--- config.mk ---
export PLATFORM = asap7
export DESIGN_NAME = counter_mode_sequencer
export DESIGN_NICKNAME = d
export VERILOG_FILES = /design/src/rtl/counter_mode_sequencer.sv
export SDC_FILE = /design/constraint.sdc
export NUM_CORES = 1
export LEC_CHECK = 0
export ABC_AREA = 1
export BUFFER_PORTS_ARGS = -buffer_cell BUFx2_ASAP7_75t_R
export CAP_MARGIN = 20
export CORE_ASPECT_RATIO = 0.9
export CORE_MARGIN = 3
export CORE_UTILIZATION = 45
export CORNER = WC
export DETAILED_ROUTE_END_ITERATION = 8
export GPL_ROUTABILITY_DRIVEN = 0
export PLACE_DENSITY = 0.66
export SYNTH_ARGS = -nofsm -noshare
export SYNTH_HDL_FRONTEND = slang
export SYNTH_SLANG_ARGS = --single-unit
--- constraint.sdc ---
# times in ps, capacitances in fF
create_clock -name clk -period 485 [get_ports clk]
set_clock_uncertainty 5 [all_clocks]
set_input_delay 72.75 -clock clk [delete_from_list [all_inputs] [get_ports clk]]
set_output_delay 72.75 -clock clk [all_outputs]
set_load 3 [all_outputs]
--- src/rtl/counter_mode_sequencer.sv ---
// Step sequencer that drives the enable and mode inputs of a universal_counter.
// A small table of {mode, duration, last} steps is played back-to-back with no
// gap cycles, optionally looping, with busy/done/aborted status. All outputs
// are registered; reset is synchronous and active-low.
module counter_mode_sequencer #(
  parameter int NUM_STEPS = 4,
  parameter int STEP_AW   = 2,
  parameter int DUR_W     = 8
) (
  input  logic               clk,
  input  logic               rst,
  input  logic               cfg_we,
  input  logic [STEP_AW-1:0] cfg_addr,
  input  logic [1:0]         cfg_mode,
  input  logic [DUR_W-1:0]   cfg_dur,
  input  logic               cfg_last,
  input  logic               start,
  input  logic               abort,
  input  logic               loop_en,
  output logic               cnt_enable,
  output logic [1:0]         cnt_mode,
  output logic               busy,
  output logic               done,
  output logic               aborted,
  output logic [STEP_AW-1:0] step_idx,
  output logic [DUR_W-1:0]   remaining
);

  typedef enum logic [0:0] {
    ST_IDLE = 1'b0,
    ST_RUN  = 1'b1
  } state_e;

  state_e               state_q, state_d;
  logic                 cnt_enable_q, cnt_enable_d;
  logic [1:0]           cnt_mode_q, cnt_mode_d;
  logic                 busy_q, busy_d;
  logic                 done_q, done_d;
  logic                 aborted_q, aborted_d;
  logic [STEP_AW-1:0]   step_idx_q, step_idx_d;
  logic [DUR_W-1:0]     remaining_q, remaining_d;

  // Step table; frozen while a program is running.
  logic [1:0]           tbl_mode_q [NUM_STEPS];
  logic [DUR_W-1:0]     tbl_dur_q  [NUM_STEPS];
  logic [NUM_STEPS-1:0] tbl_last_q;

  logic                 tbl_we_s;
  logic                 end_step_s;
  logic [STEP_AW-1:0]   next_idx_s;

  assign tbl_we_s   = cfg_we && (state_q == ST_IDLE);
  // The last table slot always ends the program even without its last flag.
  assign end_step_s = tbl_last_q[step_idx_q] || (step_idx_q == STEP_AW'(NUM_STEPS - 1));
  assign next_idx_s = step_idx_q + STEP_AW'(1);

  // Table storage: cleared on reset, written only while idle.
  always_ff @(posedge clk) begin
    if (!rst) begin
      for (int i = 0; i < NUM_STEPS; i++) begin
        tbl_mode_q[i] <= 2'b00;
        tbl_dur_q[i]  <= {DUR_W{1'b0}};
      end
      tbl_last_q <= {NUM_STEPS{1'b0}};
    end else if (tbl_we_s) begin
      tbl_mode_q[cfg_addr] <= cfg_mode;
      tbl_dur_q[cfg_addr]  <= cfg_dur;
      tbl_last_q[cfg_addr] <= cfg_last;
    end
  end

  // FSM and registered output state.
  always_ff @(posedge clk) begin
    if (!rst) begin
      state_q      <= ST_IDLE;
      cnt_enable_q <= 1'b0;
      cnt_mode_q   <= 2'b00;
      busy_q       <= 1'b0;
      done_q       <= 1'b0;
      aborted_q    <= 1'b0;
      step_idx_q   <= {STEP_AW{1'b0}};
      remaining_q  <= {DUR_W{1'b0}};
    end else begin
      state_q      <= state_d;
      cnt_enable_q <= cnt_enable_d;
      cnt_mode_q   <= cnt_mode_d;
      busy_q       <= busy_d;
      done_q       <= done_d;
      aborted_q    <= aborted_d;
      step_idx_q   <= step_idx_d;
      remaining_q  <= remaining_d;
    end
  end

  // Next-state and next-output logic; pulses default low, index/count hold.
  always_comb begin
    state_d      = state_q;
    cnt_enable_d = cnt_enable_q;
    cnt_mode_d   = cnt_mode_q;
    busy_d       = busy_q;
    done_d       = 1'b0;
    aborted_d    = 1'b0;
    step_idx_d   = step_idx_q;
    remaining_d  = remaining_q;
    case (state_q)
      ST_IDLE: begin
        cnt_enable_d = 1'b0;
        cnt_mode_d   = 2'b00;
        busy_d       = 1'b0;
        if (start && !abort) begin
          state_d      = ST_RUN;
          step_idx_d   = {STEP_AW{1'b0}};
          remaining_d  = tbl_dur_q[0];
          cnt_mode_d   = tbl_mode_q[0];
          cnt_enable_d = 1'b1;
          busy_d       = 1'b1;
        end else begin
          state_d = ST_IDLE;
        end
      end
      ST_RUN: begin
        if (abort) begin
          state_d      = ST_IDLE;
          cnt_enable_d = 1'b0;
          cnt_mode_d   = 2'b00;
          busy_d       = 1'b0;
          aborted_d    = 1'b1;
        end else if (remaining_q == DUR_W'(1)) begin
          if (!end_step_s) begin
            step_idx_d  = next_idx_s;
            remaining_d = tbl_dur_q[next_idx_s];
            cnt_mode_d  = tbl_mode_q[next_idx_s];
          end else if (loop_en) begin
            step_idx_d  = {STEP_AW{1'b0}};
            remaining_d = tbl_dur_q[0];
            cnt_mode_d  = tbl_mode_q[0];
          end else begin
            state_d      = ST_IDLE;
            cnt_enable_d = 1'b0;
            cnt_mode_d   = 2'b00;
            busy_d       = 1'b0;
            done_d       = 1'b1;
          end
        end else begin
          // A loaded 0 wraps here, giving a full 2^DUR_W-cycle step.
          remaining_d = remaining_q - DUR_W'(1);
        end
      end
      default: begin
        state_d      = ST_IDLE;
        cnt_enable_d = 1'b0;
        cnt_mode_d   = 2'b00;
        busy_d       = 1'b0;
      end
    endcase
  end

  assign cnt_enable = cnt_enable_q;
  assign cnt_mode   = cnt_mode_q;
  assign busy       = busy_q;
  assign done       = done_q;
  assign aborted    = aborted_q;
  assign step_idx   = step_idx_q;
  assign remaining  = remaining_q;

endmodule

--- asap7_excerpts/config.mk ---
# Excerpt of asap7/config.mk
# The design's config.mk overrides what is set with ?=.
export DONT_USE_CELLS          = *x1p*_ASAP7* *xp*_ASAP7*
export DONT_USE_CELLS          += SDF* ICG*
export PLACE_DENSITY ?= 0.60
export MIN_ROUTING_LAYER       ?= M2
export MIN_CLK_ROUTING_LAYER   ?= M4
export MAX_ROUTING_LAYER       ?= M7
--- asap7_excerpts/tech.lef ---
# Excerpt of asap7/lef/asap7_tech_1x_201209.lef
LAYER M2
  TYPE ROUTING ;
  DIRECTION HORIZONTAL ;
  WIDTH 0.018 ;
  PITCH 0.045 0.036 ;
END M2
LAYER M3
  TYPE ROUTING ;
  DIRECTION VERTICAL ;
  PITCH 0.036 ;
  WIDTH 0.018 ;
END M3
LAYER M4
  TYPE ROUTING ;
  DIRECTION HORIZONTAL ;
  PITCH 0.048 ;
  WIDTH 0.024 ;
END M4
LAYER M5
  TYPE ROUTING ;
  DIRECTION VERTICAL ;
  PITCH 0.048 ;
  WIDTH 0.024 ;
END M5
LAYER M6
  TYPE ROUTING ;
  DIRECTION HORIZONTAL ;
  PITCH 0.064 ;
  WIDTH 0.032 ;
END M6
LAYER M7
  TYPE ROUTING ;
  DIRECTION VERTICAL ;
  PITCH 0.064 ;
  WIDTH 0.032 ;
  TYPE ROUTING ;
  DIRECTION VERTICAL ;
END M7
# Excerpt of asap7/lef/asap7sc7p5t_28_R_1x_220121a.lef
SITE asap7sc7p5t
  CLASS CORE ;
  SIZE 0.054 BY 0.270 ;
END asap7sc7p5t
--- asap7_excerpts/setRC.tcl ---
# Excerpt of asap7/setRC.tcl
# Resistance in kohm and capacitance in fF, per um of wire. Final timing uses extracted values instead.
set_layer_rc -layer M2 -resistance 4.62311E-02 -capacitance 1.84542E-01
set_layer_rc -layer M3 -resistance 3.63251E-02 -capacitance 1.53955E-01
set_layer_rc -layer M4 -resistance 2.03083E-02 -capacitance 1.89434E-01
set_layer_rc -layer M5 -resistance 1.93005E-02 -capacitance 1.71593E-01
set_layer_rc -layer M6 -resistance 1.18619E-02 -capacitance 1.76146E-01
set_layer_rc -layer M7 -resistance 1.25311E-02 -capacitance 1.47030E-01
set_wire_rc -signal -resistance 3.23151E-02 -capacitance 1.73323E-01
set_wire_rc -clock -resistance 5.13971E-02 -capacitance 1.44549E-01
--- asap7_excerpts/cells.lib ---
/* Parts of the Liberty data used for synthesis and timing (excerpt, values as in the source).
   Cells: for some kinds of gate, the type with the most total area after synthesis of the first
   run. Some cells of the worst setup path after layout of the first run are included. Delay tables
   are given for some arcs of that path. Units and nominal conditions, the same in each file, are
   given once. Other cells, attributes and tables are omitted. */
/* asap7/lib/NLDM/asap7sc7p5t_AO_RVT_SS_nldm_211120.lib.gz */
library (asap7sc7p5t_AO_RVT_SS_nldm_211120) {
  delay_model : table_lookup;
  capacitive_load_unit (1,ff);
  leakage_power_unit : "1pW";
  time_unit : "1ps";
  voltage_unit : "1V";
  input_threshold_pct_fall : 50;
  input_threshold_pct_rise : 50;
  nom_temperature : 100;
  nom_voltage : 0.63;
  output_threshold_pct_fall : 50;
  output_threshold_pct_rise : 50;
  slew_lower_threshold_pct_fall : 10;
  slew_lower_threshold_pct_rise : 10;
  slew_upper_threshold_pct_fall : 90;
  slew_upper_threshold_pct_rise : 90;
  operating_conditions (PVT_0P63V_100C) {
    process : 1;
    temperature : 100;
    voltage : 0.63;
  }
  lu_table_template (delay_template_7x7_x1) {
    variable_1 : input_net_transition;
    variable_2 : total_output_net_capacitance;
  }
  cell (AO32x1_ASAP7_75t_R) {
    area : 0.11664;
    leakage_power () {
      value : 1602.66;
    }
    pin (Y) {
      direction : output;
      function : "(A1 * A2 * A3) + (B1 * B2)";
      max_capacitance : 46.08;
    }
    pin (A1) {
      direction : input;
      capacitance : 0.466978;
    }
    pin (A2) {
      direction : input;
      capacitance : 0.382854;
    }
    pin (A3) {
      direction : input;
      capacitance : 0.431154;
    }
    pin (B1) {
      direction : input;
      capacitance : 0.415392;
    }
    pin (B2) {
      direction : input;
      capacitance : 0.373094;
    }
  }
  cell (AOI21x1_ASAP7_75t_R) {
    area : 0.11664;
    pin (Y) {
      direction : output;
      function : "(!A1 * !B) + (!A2 * !B)";
      max_capacitance : 23.04;
      timing () {
        related_pin : "A2";
        timing_sense : negative_unate;
        timing_type : combinational;
        cell_rise (delay_template_7x7_x1) {
          index_1 ("5, 10, 20, 40, 80, 160, 320");
          index_2 ("0.36, 0.72, 1.44, 2.88, 5.76, 11.52, 23.04");
          values ( \
            "12.5109, 14.838, 19.4455, 28.5967, 46.8341, 83.2848, 156.095", \
            "13.9075, 16.2542, 20.8773, 30.0598, 48.3105, 84.7338, 157.555", \
            "16.424, 18.8221, 23.4439, 32.6812, 50.951, 87.3792, 160.26", \
            "19.9613, 22.8421, 28.1972, 37.7186, 55.9967, 92.5412, 165.263", \
            "24.6821, 28.2825, 34.9589, 46.445, 66.3129, 102.806, 175.137", \
            "30.551, 35.4307, 43.721, 58.2718, 82.5245, 122.307, 196.061", \
            "38.846, 44.9548, 55.9164, 74.4732, 104.993, 154.73, 236.706" \
          );
        }
      }
    }
    pin (A1) {
      direction : input;
      capacitance : 1.02945;
    }
    pin (A2) {
      direction : input;
      capacitance : 0.885352;
    }
    pin (B) {
      direction : input;
      capacitance : 1.06635;
    }
  }
}
/* asap7/lib/NLDM/asap7sc7p5t_INVBUF_RVT_SS_nldm_220122.lib.gz */
library (asap7sc7p5t_INVBUF_RVT_SS_nldm_211120) {
  lu_table_template (delay_template_7x7_x1) {
    variable_1 : input_net_transition;
    variable_2 : total_output_net_capacitance;
  }
  cell (BUFx2_ASAP7_75t_R) {
    area : 0.0729;
    leakage_power () {
      value : 1885.9;
    }
    pin (Y) {
      direction : output;
      function : "A";
      max_capacitance : 92.16;
    }
    pin (A) {
      direction : input;
      capacitance : 0.5065;
    }
  }
  cell (BUFx3_ASAP7_75t_R) {
    area : 0.08748;
    pin (Y) {
      direction : output;
      function : "A";
      max_capacitance : 92.16;
      timing () {
        related_pin : "A";
        timing_sense : positive_unate;
        timing_type : combinational;
        cell_fall (delay_template_7x7_x1) {
          index_1 ("5, 10, 20, 40, 80, 160, 320");
          index_2 ("1.44, 2.88, 5.76, 11.52, 23.04, 46.08, 92.16");
          values ( \
            "24.8193, 28.1881, 33.8516, 43.8214, 62.7618, 100.097, 174.548", \
            "26.432, 29.8185, 35.4588, 45.4512, 64.3912, 101.754, 176.216", \
            "30.0864, 33.4763, 39.1304, 49.1311, 68.0859, 105.434, 179.877", \
            "37.0392, 40.4033, 46.0787, 56.0753, 74.8951, 112.239, 186.67", \
            "47.6339, 51.3206, 57.2445, 67.4644, 86.3942, 123.388, 197.774", \
            "61.529, 65.5229, 72.0153, 82.5057, 101.724, 138.992, 212.794", \
            "79.2514, 83.8899, 91.0093, 102.165, 121.673, 158.937, 233.361" \
          );
        }
      }
    }
    pin (A) {
      direction : input;
      capacitance : 0.587707;
    }
  }
}
/* asap7/lib/NLDM/asap7sc7p5t_SEQ_RVT_SS_nldm_220123.lib */
library (asap7sc7p5t_SEQ_RVT_SS_nldm_220123) {
  cell (DFFHQNx1_ASAP7_75t_R) {
    area : 0.2916;
    leakage_power () {
      value : 3148.24;
    }
    pin (QN) {
      direction : output;
      function : "IQN";
      max_capacitance : 46.08;
    }
    pin (CLK) {
      direction : input;
      capacitance : 0.446638;
    }
    pin (D) {
      direction : input;
      capacitance : 0.524726;
    }
    ff (IQN,IQNN) {
      clocked_on : "CLK";
      next_state : "!D";
    }
  }
}
# Yosys cells after proc, flatten, opt, wreduce, memory -nomap -nowiden
# Memories as Yosys holds them, arrays and structs flattened.
# Index checks and enable logic that the tools add are counted.
[word_totals] output_inout_bits=16 mem_bits_rw=40 memories=2 regBits=20 wordCells=87
[mem_list] name="tbl_dur_q" depth=4 width=8 rd=2 rd_clocked_by_memory_dff=0 wr=4 line="45" rtl="logic [DUR_W-1:0] tbl_dur_q [NUM_STEPS];"
[mem_list] name="tbl_mode_q" depth=4 width=2 rd=2 rd_clocked_by_memory_dff=0 wr=4 line="44" rtl="logic [1:0] tbl_mode_q [NUM_STEPS];"
[classes] n_reduce_logical=12 order_cmp=3 bitwise_logic=4 muxes=46 add_sub_neg=2 eq_ne=10
[ops] cell="two-way mux 8 bit" n=6
[ops] cell="two-way mux 2 bit" n=13
[ops] cell="two-way mux 1 bit" n=19
[ops] cell="case mux 8 bit (2 select lines)" n=1
[ops] cell="equality test 8 x 1 -> 1 bit, second input constant" n=1
[ops] cell="case mux 2 bit (2 select lines)" n=2
[ops] cell="OR reduction 8 bit" n=1
[ops] cell="subtractor 8 x 1 -> 8 bit, second input constant" n=1
[ops] cell="less-than comparator 2 x 3 -> 1 bit, second input constant" n=2
[ops] cell="!= test 3 x 2 -> 1 bit, second input constant" n=2
[ops] cell="!= test 3 bit, second input constant" n=2
[ops] cell="AND reduction 3 bit" n=2
[ops] cell="OR reduction 5 bit" n=1
[ops] cell="bitwise mux 4 bit" n=1
[ops] cell="!= test 2 x 1 -> 1 bit, second input constant" n=2
[ops] cell="!= test 4 bit, second input constant" n=1
[ops] cell="NOT 1 bit" n=4
[ops] cell="case mux 1 bit (2 select lines)" n=2
[ops] cell="AND reduction 4 bit" n=1
[ops] cell="logical AND 1 bit" n=3
[ops] cell="adder 2 x 1 -> 2 bit, second input constant" n=1
[ops] cell="binary-select mux 1 bit (select 2 bit)" n=1
[ops] cell="demux 1 bit (select 2 bit)" n=1
[ops] cell="equality test 2 bit, second input constant" n=1
[ops] cell="other kinds (6)" n=6

# Logic depth before layout (Yosys ltp)
# Gate-level depths: netlist of the first run.
[logic_depth] ltp_word=7 ltp_mapped=11

# Worst setup path before layout of the first run
# Ideal clock, no wire load.
[synth_path] path_type="register to register" startpoint="register step_idx_q[0] (netlist: step_idx[0])" endpoint="register remaining_q[2] (netlist: remaining[2])" n_path_buf=2 required_time_ps=450.0 arrival_time_ps=367.2 slack_ps=82.8 stages_incl_launch_ff=12 path_cell_list="DFFHQNx1 BUFx12f INVx6 NOR3x2 INVx1 OAI21x1 NAND2x1 OAI21x1 AOI21x1 BUFx12f NAND2x2 NAND2x2"
[synth_via] elab_chain_cells=7 elab_cells_between_ends=12 cone_classes="add/sub (1); eq/ne (2); mux (6); reduce/logical (2); memory (1)"
[synth_rtl] element="start, declared" line="40" rtl="logic [STEP_AW-1:0] step_idx_q, step_idx_d;"
[synth_rtl] element="start signal, assigned" line="81" rtl="step_idx_q <= {STEP_AW{1'b0}};"
[synth_rtl] element="start signal, assigned" line="90" rtl="step_idx_q <= step_idx_d;"
[synth_rtl] element="branches (longest 7 deep; another with memory read (4 x 8 bit))"
[synth_rtl] element="end signal, assigned" line="82" rtl="remaining_q <= {DUR_W{1'b0}};"
[synth_rtl] element="end signal, assigned" line="91" rtl="remaining_q <= remaining_d;"
[synth_rtl] element="end, declared" line="41" rtl="logic [DUR_W-1:0] remaining_q, remaining_d;"
# Parallel ways; which one is timed is not known. The select of a mux whose other input is x is not followed.
# A chain may end at the register's enable or synchronous reset.

# Worst setup path after layout of the first run
[layout_path] startpoint="register step_idx_q[0] (netlist: step_idx[0])" endpoint="register cnt_mode_q[0] (netlist: cnt_mode[0])"
[layout_via] elab_chain_cells=7 elab_cells_between_ends=10 cone_classes="add/sub (1); eq/ne (1); mux (6); reduce/logical (1); memory (1)"
[layout_rtl] element="branches (longest 3 deep; another with adder 2 x 1 -> 2 bit)"
[layout_rtl] element="two-way mux 2 bit *" line="129" rtl="if (!end_step_s) begin"
[layout_rtl] element="two-way mux 2 bit *" line="128" rtl="end else if (remaining_q == DUR_W'(1)) begin"
[layout_rtl] element="two-way mux 2 bit *" line="122" rtl="if (abort) begin"
[layout_rtl] element="case mux 2 bit (2 select lines) *" line="105" rtl="case (state_q)"
[layout_rtl] element="end signal, assigned" line="86" rtl="cnt_mode_q <= cnt_mode_d;"
[layout_rtl] element="end, declared" line="36" rtl="logic [1:0] cnt_mode_q, cnt_mode_d;"
# Mark *: on every way between the ends. The select of a mux whose other input is x is not followed.

# Use of the excerpt's cells after synthesis of the first run
[synth_cell_usage] lib_cell="DFFHQNx1" n=59 area_um2=17.204
[synth_cell_usage] lib_cell="BUFx2" n=49 area_um2=3.572
[synth_cell_usage] lib_cell="AO32x1" n=30 area_um2=3.499
[synth_cell_usage] lib_cell="AOI21x1" n=24 area_um2=2.799
[synth_cell_usage] lib_cell="BUFx3" n=2 area_um2=0.175
[synth_cell_usage] lib_cell="types not in the excerpt (23)" n=260 area_um2=24.451
[synth_cell_usage] lib_cell="all cells" n=424 area_um2=51.701

# Slew, load and delay along the final worst setup path of the first run
# Loads are pin plus wire capacitance. Wire resistance can move a delay away from a plain table lookup.
[layout_launch] path_type="register to register" launch_clk_at_ps=89.8
[layout_arcs] lib_cell="DFFHQNx1" pins="CLK->QN" edges="rise->fall" input_wire_delay_ps=0.0 in_slew_ps=31.3 fanout=3 load_fF=5.37 cell_delay_ps=115.9 t_out_ps=205.7
[layout_arcs] lib_cell="BUFx3" pins="A->Y" edges="fall->fall" input_wire_delay_ps=0.1 in_slew_ps=80.6 fanout=14 load_fF=13.73 cell_delay_ps=68.6 t_out_ps=274.4
[layout_arcs] lib_cell="XNOR2x2" pins="A->Y" edges="fall->rise" input_wire_delay_ps=4.4 in_slew_ps=60.1 fanout=8 load_fF=10.54 cell_delay_ps=84.8 t_out_ps=363.6
[layout_arcs] lib_cell="INVx2" pins="A->Y" edges="rise->fall" input_wire_delay_ps=0.6 in_slew_ps=86.4 fanout=2 load_fF=1.84 cell_delay_ps=26.0 t_out_ps=390.2
[layout_arcs] lib_cell="BUFx2" pins="A->Y" edges="fall->fall" input_wire_delay_ps=0.1 in_slew_ps=28.7 fanout=3 load_fF=2.73 cell_delay_ps=40.1 t_out_ps=430.4
[layout_arcs] lib_cell="AOI211x1" pins="B->Y" edges="fall->rise" input_wire_delay_ps=0.2 in_slew_ps=21.6 fanout=1 load_fF=0.59 cell_delay_ps=21.9 t_out_ps=452.5
[layout_arcs] lib_cell="OA21x2" pins="A2->Y" edges="rise->rise" input_wire_delay_ps=0.0 in_slew_ps=30.0 fanout=1 load_fF=1.06 cell_delay_ps=36.1 t_out_ps=488.6
[layout_arcs] lib_cell="OAI21x1" pins="A2->Y" edges="rise->fall" input_wire_delay_ps=0.1 in_slew_ps=17.6 fanout=1 load_fF=1.16 cell_delay_ps=16.3 t_out_ps=505.0
[layout_arcs] lib_cell="AOI21x1" pins="A2->Y" edges="fall->rise" input_wire_delay_ps=0.2 in_slew_ps=36.5 fanout=1 load_fF=0.55 cell_delay_ps=20.8 t_out_ps=526.0
[layout_capture] arrival_time_ps=526.0 required_time_ps=549.1 slack_ps=23.1

==> results of run 1 <==
-- path summary, 6_finish.rpt --
path                                   from                        endpoint  slack (ps)  depth (start not counted)
max reg2reg        step_idx[0]$_SDFFE_PN0P_        cnt_mode[0]$_SDFFE_PN0P_          23                          8
min reg2reg  tbl_mode_q[2][0]$_SDFFCE_PN0P_  tbl_mode_q[2][0]$_SDFFCE_PN0P_          91                          2
min                                   abort              aborted$_SDFF_PN0_           6                          2
max                step_idx[0]$_SDFFE_PN0P_        cnt_mode[0]$_SDFFE_PN0P_          23                          8
-- state kept, by name (all words and copies together) (netlist names) --
signal	count
state_q	1
tbl_last_q	3
step_idx	2
cnt_mode	2
remaining	8
tbl_dur_q	32
busy	1
done	1
tbl_mode_q	8
aborted	1
-- layout make-up --
class                           instances  area (sq um)
Fill cell                             565          53.8
Multi-Input combinational cell        239          26.6
Sequential cell                        59          17.2
Timing Repair Buffer                   50          3.75
Inverter                               72          3.38
Clock buffer                           15          2.26
Tap cell                               72          2.10
Clock inverter                          1        0.0729
-- cells by family (layout without fill, tap and decap cells) --
logic type | after synthesis | in the layout | synth area share (%)
compound gates | 109 | 109 | 24.2
simple gates | 129 | 129 | 26.9
buf+inv | 126 | 138 | 15.3
flops | 59 | 59 | 33.3
xor+xnor | 1 | 1 | 0.310
-- where the power goes --
part	switching, mW	internal (mW)
sequential	0.00193	0.117
combinational	0.0213	0.0114
clock	0.0419	0.0717
total	0.0651	0.200
-- cells in the final DEF (no fill, tap or decap) --
master and instances:
AO22x1_ASAP7_75t_R 6, AOI21x1_ASAP7_75t_R 24, AOI22x1_ASAP7_75t_R 7, INVx2_ASAP7_75t_R 2, BUFx24_ASAP7_75t_R 2, AND5x1_ASAP7_75t_R 1, INVx6_ASAP7_75t_R 1, XNOR2x2_ASAP7_75t_R 1
NAND2x1_ASAP7_75t_R 19, INVx8_ASAP7_75t_R 1, AND3x1_ASAP7_75t_R 24, AO21x1_ASAP7_75t_R 15, AOI211x1_ASAP7_75t_R 1, NOR2x2_ASAP7_75t_R 1, INVx1_ASAP7_75t_R 67, BUFx3_ASAP7_75t_R 7
INVx3_ASAP7_75t_R 2, NAND3x2_ASAP7_75t_R 1, BUFx10_ASAP7_75t_R 1, AND2x2_ASAP7_75t_R 14, NAND2x2_ASAP7_75t_R 14, DFFHQNx1_ASAP7_75t_R 59, OAI21x1_ASAP7_75t_R 18, OA21x2_ASAP7_75t_R 8
BUFx4_ASAP7_75t_R 9, NOR2x1_ASAP7_75t_R 36, BUFx2_ASAP7_75t_R 45, NAND3x1_ASAP7_75t_R 18, NOR3x2_ASAP7_75t_R 1, AO32x1_ASAP7_75t_R 30, BUFx4f_ASAP7_75t_R 1
-- stage by stage --
step	util, %	std cells	area (sq um)	setup slack [ps]	hold slack, ps
finish	50.7	508	55.3	23.1	5.51
floorplan	-	424	51.7	82.8	71.7
detailed placement	48.6	492	53.0	28.6	91.3
CTS	50.7	508	55.3	27.7	3.56
global route	50.7	508	55.3	14.0	1.91
global placement	48.6	492	53.0	34.0	89.9
-- worst max-delay path, stage by stage (launching register included) --
cell and delay [ps]:
DFFHQNx1_ASAP7_75t_R 116, BUFx3_ASAP7_75t_R 69, XNOR2x2_ASAP7_75t_R 85, INVx2_ASAP7_75t_R 26, BUFx2_ASAP7_75t_R 40, AOI211x1_ASAP7_75t_R 22
OA21x2_ASAP7_75t_R 36, OAI21x1_ASAP7_75t_R 16, AOI21x1_ASAP7_75t_R 21
-- metal layers --
metal  global-route usage (%)  vias up
M5                       1.73        0
M2                       9.00     1811
M3                       8.88      161
M7                          0        -
M6                          0        0
M4                       1.73       33
M1                          -     1391
==> flow_summary.rst, run 1 <==
.. list-table::
   :header-rows: 1

   * - Metric
     - Value
   * - Maximum level of the CTS H-tree
     - 3
   * - CTS clk-pin slew, worst paths
     - 31 ps
   * - DIE AREA
     - 280 sq um
   * - Number of antenna-violating nets in the routed design
     - 0
   * - Uppermost routed layer
     - M5
   * - Synth top area share
     - 33.3%
   * - Post-CTS setup buffer count
     - 0
   * - Worst supply voltage drop on vdd
     - 0.00417 V
   * - Maximum buffer depth of the clock tree
     - 2
   * - CTS-repair resized insts
     - 0
   * - Critical path fanouts, max
     - 14
   * - Post-route M2 wirelength
     - 377 um
   * - Synth area leaders
     - DFFHQNx1_ASAP7_75t_R (33%), BUFx2_ASAP7_75t_R (6.9%), AO32x1_ASAP7_75t_R (6.8%), NOR2x1_ASAP7_75t_R (6.1%), INVx1_ASAP7_75t_R (5.7%)
   * - Cell Area, Synth
     - 51.7 sq um
   * - Number of nets in the synthesized netlist
     - 443
   * - Synthesis warning total
     - 1
   * - Total of endpoints with negative setup slack in the final report
     - 0
   * - Post-synth top cells
     - INVx1_ASAP7_75t_R (67), DFFHQNx1_ASAP7_75t_R (59), BUFx2_ASAP7_75t_R (49)
   * - Most common cell in the netlist
     - INVx1_ASAP7_75t_R
   * - Result of the run
     - finished clean
   * - Total of max-cap violations
     - 0
   * - Number of distinct library cells after synthesis
     - 28
   * - Cell count after synthesis
     - 424
   * - Initial core utilization
     - 47.4%
   * - Area of the core region
     - 109 sq um
   * - Number of pins with negative max-slew slack in the final report
     - 0
   * - Headroom to the max-slew limit
     - 57.6%
   * - Sum of routed wire length over all layers
     - 998 um
   * - Hpwl dp
     - 804 um
   * - Via total after detailed routing
     - 3,396
   * - Vias in the first global route
     - 3,190
   * - Count of buffers from port buffering
     - 34
   * - Element type at the critical path start
     - flip-flop
   * - Die H
     - 16.2 um
   * - Power density over the cells
     - 4800 nW/um^2
   * - Inserted Clock Buffers
     - 9
   * - Final net count
     - 450
   * - Sequential-to-total area share from yosys stat
     - 33.3%
   * - DR WL M4
     - 78 um
   * - Slew at the pin closest to its max-slew limit
     - 136 ps
   * - Register bit count reported by yosys
     - 59
   * - Initial DRT Pass Iterations
     - 3
   * - RSZ-0062 raised after global routing
     - false
   * - Number of top-level pins
     - 35
   * - M3 Wirelength
     - 493 um
   * - Remaining DRCs
     - 0
   * - Setup_tns
     - 0 ps
   * - 1st-iter DRT viols
     - 64
   * - Library cell with the largest summed area after synthesis
     - DFFHQNx1_ASAP7_75t_R
   * - Critical path class
     - flip-flop to flip-flop
   * - Share of the cycle needed by the critical path after routing
     - 95.2%
   * - Total number of placement rows
     - 36
   * - Endpoint arrival time on the critical path
     - 526 ps
   * - Worst-skew pair later-pin latency
     - 90 ps
   * - Cell chosen for the clock root
     - BUFx4_ASAP7_75t_R
   * - Category of the worst setup path capture point
     - flip-flop
   * - Flip-flop cell with the highest count after synthesis
     - DFFHQNx1_ASAP7_75t_R
   * - GRT Residual Overflow
     - 0
   * - Fraction of final layout cells sized beyond drive strength 1
     - 25.5%
   * - Largest net degree at the start of global routing
     - 39
   * - Worst path required time
     - 549 ps
   * - Layout Area Growth over Synthesis
     - 7.05%
   * - Total number of clock tree sinks
     - 59
   * - Number of antenna cells inserted
     - 0
   * - Static power due to leakage
     - 688 nW
   * - Routed length per instance
     - 1.96 um
   * - DIE WIDTH
     - 17.3 um
   * - All-Layer GR Usage
     - 4.40%
   * - Total count of hold-check failures in the final report
     - 0
   * - Post-layout minimum cycle time
     - 462 ps
   * - Wire length of the first global-routing pass
     - 1.58 mm
   * - Class of the tightest hold or removal check
     - input port to flip-flop
   * - Upper clock frequency limit
     - 2170 MHz
   * - Clock tree from TritonCTS
     - built
   * - Design Power
     - 0.266 mW
   * - Average via count per standard cell
     - 6.69
   * - Cts hold-fix bufs
     - 0
   * - Mean cell area of the mapped netlist
     - 0.122 sq um
   * - Asr flop ratio synth
     - 0%
No activity file was read; power rests on OpenSTA's default activity.
==> run 2, diff against run 1 <==
CELL_PAD_IN_SITES_DETAIL_PLACEMENT = 1   (was unset)
CELL_PAD_IN_SITES_GLOBAL_PLACEMENT = 2   (was unset)
CORE_UTILIZATION = 39   (was 45)
PLACE_DENSITY = 0.83   (was 0.66)
==> flow_summary.rst, run 2 (synthesis gave the netlist of run 1 again) <==
.. list-table::
   :header-rows: 1

   * - Metric
     - Value
   * - Largest net degree at the start of global routing
     - 41
   * - Total area of multi-input combinational cells
     - 26.6 sq um
   * - CTS clk-pin slew, worst paths
     - 35 ps
   * - Sequential cell area
     - 17.2 sq um
   * - Hpwl dp
     - 862 um
   * - GRT Residual Overflow
     - 0
   * - Number of pins with negative max-slew slack in the final report
     - 0
   * - Post-layout minimum cycle time
     - 456 ps
   * - All-Layer GR Usage
     - 4.39%
   * - Number of antenna cells inserted
     - 0
   * - R2R depth
     - 9
   * - Category of the worst setup path capture point
     - flip-flop
   * - Most used routing layer
     - M2
   * - Inserted Clock Buffers
     - 9
   * - Headroom to the max-slew limit
     - 58.3%
   * - Total number of clock tree sinks
     - 59
   * - Slew at the pin closest to its max-slew limit
     - 133 ps
   * - Total count of hold-check failures in the final report
     - 0
   * - Final net count
     - 451
   * - Register name with the most flops
     - tbl_dur_q
   * - Worst supply voltage drop on vdd
     - 0.00158 V
   * - Switching power share of the total
     - 24.3%
   * - Static power due to leakage
     - 699 nW
   * - Via total after detailed routing
     - 3,441
   * - Cell internal power dissipation
     - 0.213 mW
   * - Number of top-level pins
     - 35
   * - Instance count after placement with tap cells included
     - 498
   * - Least setup slack across all paths after layout
     - 29.4 ps
   * - M3 track demand over resource in global routing
     - 8.76%
   * - Post-CTS setup buffer count
     - 0
   * - Number of antenna-violating nets in the routed design
     - 0
   * - Average via count per standard cell
     - 6.68
   * - Worst-skew pair later-pin latency
     - 93 ps
   * - Initial core utilization
     - 40.6%
   * - Fraction of final layout cells sized beyond drive strength 1
     - 25.6%
   * - Placed cell areas
     - 53.2 sq um
   * - Count of buffers from port buffering
     - 34
   * - Cell chosen for the clock root
     - BUFx4_ASAP7_75t_R
   * - Gate power share
     - 11.9%
   * - Share of the cycle needed by the critical path after routing
     - 93.9%
   * - Critical path fanouts, max
     - 14
   * - Result of the run
     - finished clean
   * - P_sw
     - 0.0686 mW
   * - Vias in the first global route
     - 3,373
   * - Clock Power Share
     - 46.0%
   * - Register share of total power
     - 42.2%
   * - DR WL M4
     - 69 um
   * - Endpoint arrival time on the critical path
     - 522 ps
   * - Cts hold-fix bufs
     - 0
   * - Initial DRT Pass Iterations
     - 4
   * - Area of the core region
     - 127 sq um
   * - Commonest cells after routing, fill and taps aside
     - INVx1_ASAP7_75t_R (67), DFFHQNx1_ASAP7_75t_R (59), BUFx2_ASAP7_75t_R (44)
   * - Post-route cell area
     - 56.0 sq um
   * - Final cell count without fillers
     - 515
   * - Clock tree from TritonCTS
     - built
   * - Layout Area Growth over Synthesis
     - 8.29%
   * - DIE AREA
     - 307 sq um
   * - Total of max-cap violations
     - 0
   * - M3 Wirelength
     - 532 um
   * - GR M4 Demand/Resource
     - 1.94%
   * - Post-route M2 wirelength
     - 437 um
   * - Sum of routed wire length over all layers
     - 1.08 mm
   * - Wire length of the first global-routing pass
     - 1.70 mm
   * - Worst path required time
     - 551 ps
   * - Upper clock frequency limit
     - 2200 MHz
   * - Dpl ws
     - 29.6 ps
   * - Maximum level of the CTS H-tree
     - 3
   * - DIE WIDTH
     - 18.1 um
   * - Count of filler cells inserted in the layout
     - 846
   * - 1st-iter DRT viols
     - 142
   * - Setup_tns
     - 0 ps
   * - Maximum buffer depth of the clock tree
     - 2
   * - Most common cell after layout, fill and taps aside
     - INVx1_ASAP7_75t_R
   * - Total number of placement rows
     - 39
   * - Critical path class
     - flip-flop to flip-flop
   * - RSZ-0062 raised after global routing
     - false
   * - Routed length per instance
     - 2.09 um
   * - Die H
     - 16.9 um
   * - Class of the tightest hold or removal check
     - input port to flip-flop
   * - Total of endpoints with negative setup slack in the final report
     - 0
   * - Element type at the critical path start
     - flip-flop
   * - Power density over the cells
     - 5040 nW/um^2
   * - Flip-flop count of the largest register after layout
     - 32
   * - CTS-repair resized insts
     - 0
   * - Count of cells along the worst hold path
     - 2
   * - Global-route track usage on M2
     - 9.22%
   * - Remaining DRCs
     - 0
[run 2: changes by cell type in the layout (fill, tap and decap cells not counted), sizes merged]
cell / before / now
INV: 73 / 74
[run 2: worst max-delay path, stage by stage, from the launching register on]
cell and delay, ps:
DFFHQNx1_ASAP7_75t_R 115, BUFx3_ASAP7_75t_R 69, XNOR2x2_ASAP7_75t_R 57, BUFx3_ASAP7_75t_R 45
OAI21x1_ASAP7_75t_R 28, NAND3x1_ASAP7_75t_R 30, NAND2x1_ASAP7_75t_R 20, AOI21x1_ASAP7_75t_R 27
NAND2x2_ASAP7_75t_R 20, NAND2x2_ASAP7_75t_R 15
[run 2: worst paths after layout]
kind | from | end | slack [ps]
max | step_idx[0]$_SDFFE_PN0P_ | remaining[1]$_SDFFE_PN0P_ | 29
max reg2reg | step_idx[0]$_SDFFE_PN0P_ | remaining[1]$_SDFFE_PN0P_ | 29
min | cfg_dur[1] | tbl_dur_q[1][1]$_SDFFCE_PN0P_ | 15
min reg2reg | tbl_mode_q[2][1]$_SDFFCE_PN0P_ | tbl_mode_q[2][1]$_SDFFCE_PN0P_ | 90
[run 2: per-stage QoR]
step	total power [mW]	util (%)	hold WS, ps
after detailed placement	0.157	41.8	90.2
final	0.282	44.0	15.1
after CTS	0.284	43.9	1.35
after floorplan	0.152	-	71.7
after global placement	0.157	41.8	89.7
after global routing	0.290	44.0	7.53
[run 2: layer usage]
| layer | part of all wire (%) | vias up |
|---|---|---|
| M4 | 6.4 | 39 |
| M7 | 0 | - |
| M6 | 0 | 0 |
| M2 | 41 | 1879 |
| M5 | 3.5 | 0 |
| M1 | - | 1393 |
| M3 | 49 | 130 |
[run 2: power by group through the flow]
stage          logic, mW  clock network [mW]  registers [mW]
3_5_place_dp      0.0335                   0           0.123
6_report          0.0334               0.130           0.119
5_1_grt           0.0355               0.135           0.119
3_3_place_gp      0.0332                   0           0.123
2_1_floorplan     0.0287                   0           0.123
4_1_cts           0.0336               0.131           0.119
[run 2: area by class of cell]
class,count,share of cell area (%)
Multi-Input combinational cell,239,47.5
Sequential cell,59,30.7
Timing Repair Buffer,51,6.90
Inverter,72,6.04
Clock buffer,14,4.48
Tap cell,78,4.06
Clock inverter,2,0.313
==> run 3, diff against run 2 <==
CORE_MARGIN = unset   (was 3)
==> flow_summary.rst, run 3 (synthesis gave the netlist of run 1 again) <==
.. list-table::
   :header-rows: 1

   * - Metric
     - Value
   * - Hpwl dp
     - 794 um
   * - Wire length of the first global-routing pass
     - 1.66 mm
   * - Post-layout minimum cycle time
     - 457 ps
   * - Cell chosen for the clock root
     - BUFx4_ASAP7_75t_R
   * - Critical path fanouts, max
     - 8
   * - Number of antenna-violating nets in the routed design
     - 0
   * - Class of the tightest hold or removal check
     - input port to flip-flop
   * - Number of top-level pins
     - 35
   * - Average via count per standard cell
     - 6.61
   * - Headroom to the max-slew limit
     - 46.2%
   * - Slew at the pin closest to its max-slew limit
     - 172 ps
   * - WP buf/inv
     - 3
   * - Minimum hold slack
     - 7.27 ps
   * - Commonest cells after routing, fill and taps aside
     - INVx1_ASAP7_75t_R (67), DFFHQNx1_ASAP7_75t_R (59), BUFx2_ASAP7_75t_R (49)
   * - 1st-iter DRT viols
     - 97
   * - Dpl ws
     - 19.5 ps
   * - Design Power
     - 0.236 mW
   * - Die H
     - 12.9 um
   * - Inserted Clock Buffers
     - 9
   * - Total of max-cap violations
     - 0
   * - Share of the cycle needed by the critical path after routing
     - 94.2%
   * - Maximum level of the CTS H-tree
     - 3
   * - Routed length per instance
     - 1.97 um
   * - DIE WIDTH
     - 14.1 um
   * - Layout Area Growth over Synthesis
     - 6.15%
   * - Family with the most delay on the worst path
     - buffers and inverters
   * - Least setup slack across all paths after layout
     - 28.0 ps
   * - Sum of routed wire length over all layers
     - 1.02 mm
   * - Register name with the most flops
     - tbl_dur_q
   * - Most common cell after layout, fill and taps aside
     - INVx1_ASAP7_75t_R
   * - Total of endpoints with negative setup slack in the final report
     - 0
   * - Maximum buffer depth of the clock tree
     - 2
   * - GRT Residual Overflow
     - 0
   * - Via total after detailed routing
     - 3,413
   * - Setup_tns
     - 0 ps
   * - Total number of clock tree sinks
     - 59
   * - Largest net degree at the start of global routing
     - 22
   * - Total count of hold-check failures in the final report
     - 0
   * - Remaining DRCs
     - 0
   * - Power density over the cells
     - 4290 nW/um^2
   * - Total number of placement rows
     - 40
   * - Initial DRT Pass Iterations
     - 4
   * - Critical path class
     - flip-flop to flip-flop
   * - Final net count
     - 450
   * - Element type at the critical path start
     - flip-flop
   * - Fraction of final layout cells sized beyond drive strength 1
     - 25.5%
   * - All-Layer GR Usage
     - 7.20%
   * - Clock tree from TritonCTS
     - built
   * - Category of the worst setup path capture point
     - flip-flop
   * - CTS clk-pin slew, worst paths
     - 30 ps
   * - Result of the run
     - finished clean
   * - Final cell count without fillers
     - 516
   * - Static power due to leakage
     - 669 nW
   * - Endpoint arrival time on the critical path
     - 520 ps
   * - Vias in the first global route
     - 3,376
   * - Cells traversed along the worst timing path
     - BUFx2, NOR3x2, INVx1, OAI21x1, NAND2x1, OAI21x1, AOI21x1, BUFx3, NAND2x2, NAND2x2
   * - Worst-skew pair later-pin latency
     - 90 ps
   * - RSZ-0062 raised after global routing
     - false
   * - Worst supply voltage drop on vdd
     - 0.00108 V
   * - DIE AREA
     - 183 sq um
   * - Number of pins with negative max-slew slack in the final report
     - 0
   * - Number of antenna cells inserted
     - 0
   * - Flip-flop count of the largest register after layout
     - 32
   * - Instance count after placement with tap cells included
     - 499
   * - Count of buffers from port buffering
     - 34
   * - Upper clock frequency limit
     - 2190 MHz
   * - Largest stage delay on the critical path
     - 76 ps
   * - Worst path required time
     - 548 ps
   * - Area of the core region
     - 131 sq um
   * - Count of filler cells inserted in the layout
     - 848
   * - Slowest CP cell
     - DFFHQNx1_ASAP7_75t_R
   * - Initial core utilization
     - 39.6%
## run 3: cell types whose count changed in the layout (fill, tap and decap cells not counted)
cell / delta
BUFx4f_ASAP7_75t_R: +1
BUFx5_ASAP7_75t_R: -1
BUFx2_ASAP7_75t_R: +5
BUFx24_ASAP7_75t_R: -3
INVx3_ASAP7_75t_R: +1
BUFx3_ASAP7_75t_R: -5
BUFx6f_ASAP7_75t_R: +1
## run 3: timing repair
action | CTS | global route
hold buffers | 0 | 0
gates resized for setup | 0 | 0
setup buffers | 0 | 1
endpoints found under the setup margin | 0 | 7
hold endpoints to repair | 0 | 0
## run 3: metrics by stage
step	area (sq um)	utilization, %
CTS	54.7	41.9
finish	54.9	42.0
floorplan	51.7	-
global route	54.9	42.0
global placement	53.1	40.6
detailed placement	53.1	40.6
## run 3: area by class of cell
type / instances / area [sq um] / share of cell area (%)
Sequential cell: 59 / 17.2 / 31.3
Multi-Input combinational cell: 239 / 26.6 / 48.4
Tap cell: 80 / 2.33 / 4.25
Timing Repair Buffer: 50 / 3.75 / 6.83
Clock buffer: 13 / 1.39 / 2.52
Inverter: 72 / 3.38 / 6.16
Clock inverter: 3 / 0.248 / 0.452
## run 3: layer usage
metal	vias to the layer above	wire, um	GRT usage [%]
M2	1881	460	17.2
M3	118	472	14.1
M5	0	17	1.79
M1	1391	-	-
M7	-	0	0
M4	23	65	2.14
M6	0	0	0
## run 3: worst paths after layout
path / from / endpoint / slack, ps / depth (start not counted)
max: step_idx[1]$_SDFFE_PN0P_ / remaining[5]$_SDFFE_PN0P_ / 28 / 10
min: abort / aborted$_SDFF_PN0_ / 7 / 2
max reg2reg: step_idx[1]$_SDFFE_PN0P_ / remaining[5]$_SDFFE_PN0P_ / 28 / 10
min reg2reg: tbl_dur_q[1][7]$_SDFFCE_PN0P_ / tbl_dur_q[1][7]$_SDFFCE_PN0P_ / 89 / 2
## run 3: worst reg2reg max path: stages (launching register included)
cell,delay [ps]
DFFHQNx1_ASAP7_75t_R,76
BUFx2_ASAP7_75t_R,64
NOR3x2_ASAP7_75t_R,45
INVx1_ASAP7_75t_R,25
OAI21x1_ASAP7_75t_R,29
NAND2x1_ASAP7_75t_R,32
OAI21x1_ASAP7_75t_R,25
AOI21x1_ASAP7_75t_R,28
BUFx3_ASAP7_75t_R,62
NAND2x2_ASAP7_75t_R,28
NAND2x2_ASAP7_75t_R,17
## run 3: where the power goes
| group | internal [mW] | switching [mW] | leakage, nW |
|---|---|---|---|
| clock | 0.0412 | 0.0425 | 26.8 |
| combinational | 0.0113 | 0.0214 | 492 |
| sequential | 0.117 | 0.00190 | 150 |
